--- src/rtl/mux_pkg.sv ---
// Shared constants for the registered N:1 mux: selection modes and index-width helper.
// No logic; imported by mux_rr_reg and rr_arbiter.
package mux_pkg;

    localparam logic MODE_MANUAL = 1'b0;
    localparam logic MODE_RR     = 1'b1;

    // Index width for n items, never less than one bit.
    function automatic int clog2(input int n);
        int r;
        r = 0;
        for (int i = 0; i < 31; i++) begin
            if ((1 << i) < n) begin
                r = i + 1;
            end
        end
        return (r < 1) ? 1 : r;
    endfunction

endpackage

--- src/rtl/rr_arbiter.sv ---
// Combinational round-robin grant: first requester after ptr, wrapping modulo N.
// Zero latency; no state, no backpressure of its own.
module rr_arbiter
    import mux_pkg::*;
#(
    parameter  int N    = 4,
    localparam int SELW = clog2(N)
) (
    input  logic [N-1:0]    req,
    input  logic [SELW-1:0] ptr,
    output logic [N-1:0]    gnt_onehot,
    output logic [SELW-1:0] gnt_idx,
    output logic            gnt_any
);

    logic [2*N-1:0] w_req2;
    logic [2*N-1:0] w_mask;
    logic [2*N-1:0] w_masked;

    // Doubling the request vector turns the wrap-around search into a plain
    // lowest-set-bit search over the window ptr+1 .. ptr+N.
    always_comb begin
        w_req2 = {req, req};
        w_mask = '0;
        for (int i = 0; i < 2 * N; i++) begin
            w_mask[i] = (i > int'(ptr)) && (i <= int'(ptr) + N);
        end
        w_masked = w_req2 & w_mask;
    end

    always_comb begin
        gnt_idx    = '0;
        gnt_any    = |w_masked;
        gnt_onehot = '0;
        for (int i = 2 * N - 1; i >= 0; i--) begin
            if (w_masked[i]) begin
                gnt_idx = SELW'(i % N);
            end
        end
        for (int k = 0; k < N; k++) begin
            gnt_onehot[k] = gnt_any && (gnt_idx == SELW'(k));
        end
    end

endmodule

--- src/rtl/mux_rr_reg.sv ---
// N:1 valid/ready mux, manual or round-robin select, single-entry output register.
// Latency 1 cycle; full throughput; in_ready follows accept = !out_valid || out_ready.
module mux_rr_reg
    import mux_pkg::*;
#(
    parameter  int N     = 4,
    parameter  int WIDTH = 8,
    localparam int SELW  = clog2(N)
) (
    input  logic               clk,
    input  logic               rst_n,
    input  logic               mode,
    input  logic [SELW-1:0]    sel,
    input  logic [N*WIDTH-1:0] in_data,
    input  logic [N-1:0]       in_valid,
    output logic [N-1:0]       in_ready,
    output logic [WIDTH-1:0]   out_data,
    output logic [SELW-1:0]    out_chan,
    output logic               out_valid,
    input  logic               out_ready
);

    logic [WIDTH-1:0] r_out_data;
    logic [SELW-1:0]  r_out_chan;
    logic             r_out_valid;
    logic [SELW-1:0]  r_ptr;

    logic [N-1:0]     w_rr_onehot;
    logic [SELW-1:0]  w_rr_idx;
    logic             w_rr_any;
    logic             w_man_any;
    logic [SELW-1:0]  w_gnt_idx;
    logic             w_gnt_any;
    logic             w_accept;
    logic             w_xfer;
    logic [WIDTH-1:0] w_sel_data;

    rr_arbiter #(.N(N)) u_arb (
        .req        (in_valid),
        .ptr        (r_ptr),
        .gnt_onehot (w_rr_onehot),
        .gnt_idx    (w_rr_idx),
        .gnt_any    (w_rr_any)
    );

    // Compare against each legal index so an out-of-range sel never grants.
    always_comb begin
        w_man_any = 1'b0;
        for (int k = 0; k < N; k++) begin
            if (sel == SELW'(k) && in_valid[k]) begin
                w_man_any = 1'b1;
            end
        end
    end

    always_comb begin
        if (mode == MODE_RR) begin
            w_gnt_idx = w_rr_idx;
            w_gnt_any = w_rr_any && (|w_rr_onehot);
        end else begin
            w_gnt_idx = sel;
            w_gnt_any = w_man_any;
        end
    end

    assign w_accept = !r_out_valid || out_ready;
    assign w_xfer   = w_gnt_any && w_accept;

    always_comb begin
        in_ready   = '0;
        w_sel_data = '0;
        for (int k = 0; k < N; k++) begin
            if (w_gnt_idx == SELW'(k)) begin
                in_ready[k] = rst_n && w_xfer;
                w_sel_data  = in_data[k*WIDTH +: WIDTH];
            end
        end
    end

    always_ff @(posedge clk or negedge rst_n) begin
        if (!rst_n) begin
            r_out_data  <= '0;
            r_out_chan  <= '0;
            r_out_valid <= 1'b0;
            r_ptr       <= SELW'(N - 1);
        end else if (w_xfer) begin
            r_out_data  <= w_sel_data;
            r_out_chan  <= w_gnt_idx;
            r_out_valid <= 1'b1;
            r_ptr       <= w_gnt_idx;
        end else if (out_ready) begin
            r_out_valid <= 1'b0;
        end
    end

    assign out_data  = r_out_data;
    assign out_chan  = r_out_chan;
    assign out_valid = r_out_valid;

endmodule

--- config.mk ---
export PLATFORM = asap7
export DESIGN_NAME = mux_rr_reg
export DESIGN_NICKNAME = d
export VERILOG_FILES = /design/src/rtl/mux_pkg.sv /design/src/rtl/rr_arbiter.sv /design/src/rtl/mux_rr_reg.sv
export SDC_FILE = /design/constraint.sdc
export NUM_CORES = 1
export LEC_CHECK = 0
export ABC_AREA = 1
export BUFFER_PORTS_ARGS = -buffer_cell BUFx2_ASAP7_75t_R
export CAP_MARGIN = 20
export CORE_ASPECT_RATIO = 1.25
export CORE_UTILIZATION = 50
export CORNER = BC
export DETAILED_ROUTE_END_ITERATION = 12
export PLACE_DENSITY = 0.82
export REMOVE_ABC_BUFFERS = 1
export SETUP_SLACK_MARGIN = 30.0
export SYNTH_ARGS = -nofsm -noshare
export SYNTH_HDL_FRONTEND = slang
export SYNTH_SLANG_ARGS = --single-unit
--- constraint.sdc ---
# times in ps, capacitances in fF
create_clock -name clk -period 276 [get_ports clk]
set_input_delay 69 -clock clk [delete_from_list [all_inputs] [get_ports clk]]
set_output_delay 69 -clock clk [all_outputs]
set_load 0.5 [all_outputs]
==> results of run 1 <==
==> power by group through the flow <==
| stage | Clock, uW | Combinational (uW) | Sequential [uW] |
|---|---|---|---|
| final | 42.6 | 226 | 106 |
| after detailed placement | 0 | 196 | 113 |
| after global routing | 45.5 | 236 | 107 |
| after CTS | 43.0 | 219 | 105 |
| after floorplan | 0 | 132 | 111 |
| after global placement | 0 | 193 | 113 |
==> stage by stage <==
stage          util (%)  std cells
2_1_floorplan         -        158
3_3_place_gp       71.4        274
3_5_place_dp       71.4        274
4_1_cts            74.6        286
5_1_grt            75.9        291
6_report           75.9        291
==> flip-flops by register name, summed over array words and instances, names as in the netlist <==
register / flops
out_chan: 2
out_data: 8
out_valid: 1
r_ptr: 2
==> layout make-up <==
cell class | count | area, um2 | area share (%)
multi-input cells | 107 | 11.3 | 43.2
repair buffers | 81 | 6.39 | 24.5
flip-flops and latches | 13 | 4.93 | 18.9
well taps | 48 | 1.40 | 5.38
inverters | 25 | 1.21 | 4.65
tie cells | 13 | 0.569 | 2.18
clock buffers | 4 | 0.292 | 1.12
==> what timing repair did <==
| action | CTS | global route |
|---|---|---|
| setup buffers | 8 | 5 |
| pin swaps | 3 | 4 |
| endpoints found under the setup margin | 4 | 4 |
| resized for setup | 4 | 1 |
==> placed cells by master, fill, tap and decap left out <==
cell	Yosys	layout
NAND2x1_ASAP7_75t_R	22	22
OA21x2_ASAP7_75t_R	2	2
NAND2x2_ASAP7_75t_R	3	3
AND3x1_ASAP7_75t_R	9	9
BUFx3_ASAP7_75t_R	2	28
OAI21x1_ASAP7_75t_R	7	7
OR2x2_ASAP7_75t_R	1	1
AOI21x1_ASAP7_75t_R	25	25
AND2x4_ASAP7_75t_R	1	1
INVx2_ASAP7_75t_R	1	2
TIEHIx1_ASAP7_75t_R	1	13
AND2x2_ASAP7_75t_R	11	11
AND4x1_ASAP7_75t_R	1	1
INVx1_ASAP7_75t_R	22	21
AO21x1_ASAP7_75t_R	3	3
BUFx2_ASAP7_75t_R	3	56
BUFx6f_ASAP7_75t_R	0	1
INVx4_ASAP7_75t_R	2	2
NOR2x1_ASAP7_75t_R	12	12
NAND3x1_ASAP7_75t_R	9	9
AO32x1_ASAP7_75t_R	1	1
DFFASRHQNx1_ASAP7_75t_R	13	13
==> per-layer routing <==
layer  vias up  wire length (um)  GRT usage (%)
M3          91               222           18.1
M1         652                 -              -
M7           -                 0              0
M6           0                 0              0
M5           0                30           4.72
M2         834               122           14.3
M4          30                39           3.13
==> how the worst max path moves through the flow <==
stage / startpoint / end / slack [ps] / cells after the start
detailed placement: sel[1] / in_ready[1] / 0.5 / 10
CTS: r_ptr[1] / in_ready[0] / -3 / 11
finish: r_ptr[1] / in_ready[2] / -6 / 9
floorplan: sel[1] / in_ready[1] / -34 / 8
global placement: in_valid[2] / in_ready[1] / 2 / 10
global route: r_ptr[1] / in_ready[2] / -12 / 10
==> logic make-up after synthesis <==
logic type / count (synthesis) / share of synthesized area [%]
simple gates: 69 / 39.0
compound gates: 38 / 24.2
buf+inv: 30 / 8.92
flops: 13 / 27.7
other cells: 1 / 0.245
==> impl_metrics.toml, run 1 <==
[route]
routed-via-count = 1607
dr.first_iter.drc_count = 21
finalWirelength_um = 414
post-route-drc-count = 0
drt.antenna.violating_nets = 0
drtPass1Iterations = 3
drt-wirelength-per-cell_um = 1.42
route.detailed.vias_per_inst = 5.52

[pwr]
total_power_uw = 374
p_seq_share_pct = 28.2
p_leak_uw = 0.0142
p_sw_share_pct = 40.7
power.combinational.fraction_pct = 60.4
internal-power_uw = 222
switching_power_uw = 152
worst_ir_drop_vdd_uv = 4780
p_clk_share_pct = 11.4
p_per_area_nw_per_um2 = 14400

[placement]
placement.io_buffers = 56
dpl_cell_area_um2 = 24.5
detailed_place_hpwl_um = 348
globalplace.congestion = 0.516
dp_worst_setup_slack_ps = 0.496

[critical_path]
path_common_cell = "AOI21x1_ASAP7_75t_R"
worstRegToRegCells = 15
crit_arrival_ps = 213
ff2ff_setup_slack_ps = 42
crit_family = "buffers and inverters"
worstPathBufferInverterCount = 3
crit_fanout = 5
critPathCaptureType = "output pin"
path_cells = "BUFx6f, NOR2x1, AOI21x1, OAI21x1, AOI21x1, BUFx3, AOI21x1, AND3x1, BUFx3"
critPathSlowestCell = "DFFASRHQNx1_ASAP7_75t_R"
crit-reg2reg-capture = "out_data[0]"
worstSetupPathType = "reg2out"
required_ps = 207
timing.critical_path.slowest_cell_delay_ps = 44
startpoint_type = "flip-flop"
regToRegStartpoint = "r_ptr[1]"

[final_layout]
post-route-cell-area_um2 = 26.0
syn_to_final_growth_pct = 46.2
layout-drive-gt1-share_pct = 44.0
fillCellCount = 172
nets = 286
number_of_diodes_added_for_antenna_fixing = 0

[clock_network]
cts_max_path_buffers = 2
cts_max_level = 1
insertion_delay_ps = 30
cts_tree = "done"
cts_hold_buffers = 0
cts_inserted_buffers = 3
clk_pin_slew_ps = 18
number_of_clock_sinks = 13
root_buffer = "BUFx2_ASAP7_75t_R"

[outcome]
run_status = "finished, violations left"
violated_checks = "negative setup slack"

[die]
std_cell_rows = 24
io-pin-count = 57
die_height_um = 8.67
dieArea_um2 = 63.7
coreArea_um2 = 34.3
initial_utilization_pct = 52.0
die-width_um = 7.34

[logic_synthesis]
synth_ff_type = "DFFASRHQNx1_ASAP7_75t_R"
synth_top_cell_area_share_pct = 27.7
synthesis.area_um2 = 17.8
yosysWarningCount = 1
sequential_area_share_after_synthesis_pct = 27.7
ranking_of_synthesized_cells_by_area = "DFFASRHQNx1_ASAP7_75t_R, AOI21x1_ASAP7_75t_R, NAND2x1_ASAP7_75t_R"
seq_cells_post_synth = 13
synth_area_leader_cell = "DFFASRHQNx1_ASAP7_75t_R"
post-synth-top-count-cell = "AOI21x1_ASAP7_75t_R"
async_reset_ff_share_pct = 100
postSynthAreaPerCell_um2 = 0.118
post_synth_inst_count = 151
netlist_top_cells_count = "AOI21x1_ASAP7_75t_R, INVx1_ASAP7_75t_R, NAND2x1_ASAP7_75t_R"
synth_cell_types = 21

[sta]
hold-worst-slack_ps = 37.9
postLayoutSetupSlackWorst_ps = -6.12
worst_clock_skew_ps = 1.81
final.period_utilization_pct = 102
finalWorstPathRequiredPeriod_ps = 282
worstMarginPinSlew_ps = 56.5
rsz0062_at_grt = "yes"
final_hold_viol_count = 0
max_freq_ghz = 3.54
final_max_slew_viol_count = 0
finalSetupTns_ps = -15.3
total_setup_violations_reported_at_the_end_of_the_flow = 4
maxSlewHeadroom_pct = 82.3

[min_path]
holdPathStages = 1
hold_ep = "out_chan[0]"
worst_hold_startpoint = "out_chan[0]"
hold_path_class = "reg2reg"

[global_route]
first_pass_grt_wire_length_um = 672
globalRouteOverflowTotal = 0
grt_start_max_net_pins = 21
grt_use_total_pct = 8.34
number_of_global_route_vias_before_repair = 1618

[run]
cap_viol_max_count = 0
Note: power is estimated with default switching activity, not from simulation.
==> run 2, diff against run 1 <==
- CTS_BUF_LIST: unset -> BUFx16f_ASAP7_75t_R
==> run 2 against run 1 <==
  * The flow still finishes with violations (negative setup slack)
  * Worst setup slack improved by 6.1 ps
  * Sequential share of layout area decreased by 0.40 points
  * Wire length grew 3.1%
  * Die area unchanged
  * Clock power grew to 3.1 times the previous value
  * Worst hold slack better by 0.24 ps
  * Sequential cell count is the same
  * Register-to-register slack better by 3 ps
  * Via count is 0.68% lower
  * Sequential power is essentially flat
  * Core utilization grew 1.7 points
  * Clock skew fell by 1.1 ps
==> impl_metrics.toml, run 2 (synthesis results as in run 1) <==
[final_layout]
syn_to_final_growth_pct = 49.3
fillCellCount = 168
layout.cells.most_common = "BUFx2_ASAP7_75t_R"
final_cell_mix = "BUFx2_ASAP7_75t_R, BUFx3_ASAP7_75t_R, AOI21x1_ASAP7_75t_R, NAND2x1_ASAP7_75t_R, INVx1_ASAP7_75t_R"
largest_register_ff_count = 8
multi_input_comb_area_um2 = 11.3
nets = 284
number_of_diodes_added_for_antenna_fixing = 0
post_layout_nonfiller_instances = 289
reg_area_um2 = 4.93
layout-drive-gt1-share_pct = 43.6

[critical_path]
critPathCaptureType = "output pin"
worstRegToRegCells = 15
startpoint_type = "flip-flop"
worst_setup_path_startpoint = "r_ptr[1]"
required_ps = 207
crit_path_end = "in_ready[2]"
worstSetupPathType = "reg2out"
ff2ff_setup_slack_ps = 45
crit_arrival_ps = 207
crit-reg2reg-capture = "out_data[0]"
crit_fanout = 5
regToRegStartpoint = "r_ptr[1]"

[placement]
globalplace.congestion = 0.516
detailed_place_hpwl_um = 348
numPlacedInstances = 274
placement.io_buffers = 56

[sta]
hold-worst-slack_ps = 38.2
finalWorstPathRequiredPeriod_ps = 276
finalSetupTns_ps = -0.0325
postLayoutSetupSlackWorst_ps = -0.0325
worstMarginPinSlew_ps = 56.5
final_max_slew_viol_count = 0
max_freq_ghz = 3.62
final.period_utilization_pct = 100
worst_clock_skew_ps = 0.759
total_setup_violations_reported_at_the_end_of_the_flow = 1
maxSlewHeadroom_pct = 82.4
final_hold_viol_count = 0
rsz0062_at_grt = "yes"

[clock_network]
cts_inserted_buffers = 3
cts_tree = "done"
cts_max_level = 1
root_buffer = "BUFx16f_ASAP7_75t_R"
cts_max_path_buffers = 2
cts_hold_buffers = 0
insertion_delay_ps = 27
number_of_clock_sinks = 13
clk_pin_slew_ps = 7

[die]
std_cell_rows = 24
initial_utilization_pct = 52.0
die_height_um = 8.67
die-width_um = 7.34
io-pin-count = 57
coreArea_um2 = 34.3
dieArea_um2 = 63.7

[route]
maxUsedRoutingLayer = "M5"
routed-via-count = 1596
route.detailed.vias_per_inst = 5.52
dr_wl_m3_um = 233
dr.first_iter.drc_count = 34
wl_m2_um = 125
routed-wl-m4_um = 38
finalWirelength_um = 427
drtPass1Iterations = 3
drt-wirelength-per-cell_um = 1.48
drt.antenna.violating_nets = 0
post-route-drc-count = 0

[pwr]
switching_power_uw = 161
p_sw_share_pct = 34.9
worst_ir_drop_vdd_uv = 8100
p_leak_uw = 0.0149
p_seq_share_pct = 23.0
p_per_area_nw_per_um2 = 17400
power.combinational.fraction_pct = 48.3
internal-power_uw = 301
p_clk_share_pct = 28.6

[global_route]
number_of_global_route_vias_before_repair = 1667
first_pass_grt_wire_length_um = 695
globalRouteOverflowTotal = 0
grt_use_total_pct = 8.62
grt_start_max_net_pins = 21

[run]
cap_viol_max_count = 0

[outcome]
run_status = "finished, violations left"
violated_checks = "negative setup slack"

[min_path]
hold_path_class = "reg2reg"
worst_hold_startpoint = "out_chan[0]"
## run 2: final cells by class
cell class / instances / area share, %
Multi-Input combinational cell: 107 / 42.3
Timing Repair Buffer: 79 / 23.4
Sequential cell: 13 / 18.5
Tap cell: 48 / 5.26
Inverter: 25 / 4.60
Clock buffer: 3 / 3.62
Tie cell: 13 / 2.14
Clock inverter: 1 / 0.164
## run 2: worst min path at each step
stage,to,slack [ps],cells after the start
after floorplan,out_chan[0],37,1
after global placement,out_chan[0],38,1
after detailed placement,out_chan[0],38,1
after CTS,out_chan[0],39,1
after global routing,out_chan[0],40,1
final,out_chan[0],38,1
## run 2: timing repair
| item | CTS | global route |
|---|---|---|
| setup endpoints to repair | 4 | 4 |
| pin swaps | 5 | 4 |
| resized for setup | 7 | 0 |
| setup buffers | 8 | 3 |
| gates cloned | 0 | 0 |
## run 2: worst max-delay path: stages (launching register included)
cell and delay, ps:
DFFASRHQNx1_ASAP7_75t_R 41, BUFx6f_ASAP7_75t_R 17, NAND2x2_ASAP7_75t_R 8, NAND2x2_ASAP7_75t_R 12, NAND2x1_ASAP7_75t_R 9, OAI21x1_ASAP7_75t_R 11, AOI21x1_ASAP7_75t_R 16, BUFx3_ASAP7_75t_R 19
AOI21x1_ASAP7_75t_R 10, AND3x1_ASAP7_75t_R 20, BUFx3_ASAP7_75t_R 13
## run 2: power groups by stage
stage / Sequential, uW / Clock, uW / Combinational [uW]
after floorplan: 111 / 0 / 132
after global placement: 113 / 0 / 193
after detailed placement: 113 / 0 / 196
after CTS: 106 / 133 / 219
after global routing: 108 / 136 / 234
final: 107 / 132 / 224
## run 2: routing by layer
metal	up-vias	global-route usage (%)
M1	648	-
M2	830	15.0
M3	88	18.9
M4	30	3.20
M5	0	4.46
M6	0	0
M7	-	0
## run 2: through the flow
stage / area, um2 / worst slack (ps) / util, % / power, uW
4_1_cts: 26.3 / 2.70 / 76.8 / 459
3_3_place_gp: 24.5 / 2.44 / 71.4 / 305
2_1_floorplan: 17.9 / -33.5 / - / 244
5_1_grt: 26.6 / -4.41 / 77.6 / 477
6_report: 26.6 / -0.0325 / 77.6 / 463
3_5_place_dp: 24.5 / 0.496 / 71.4 / 310
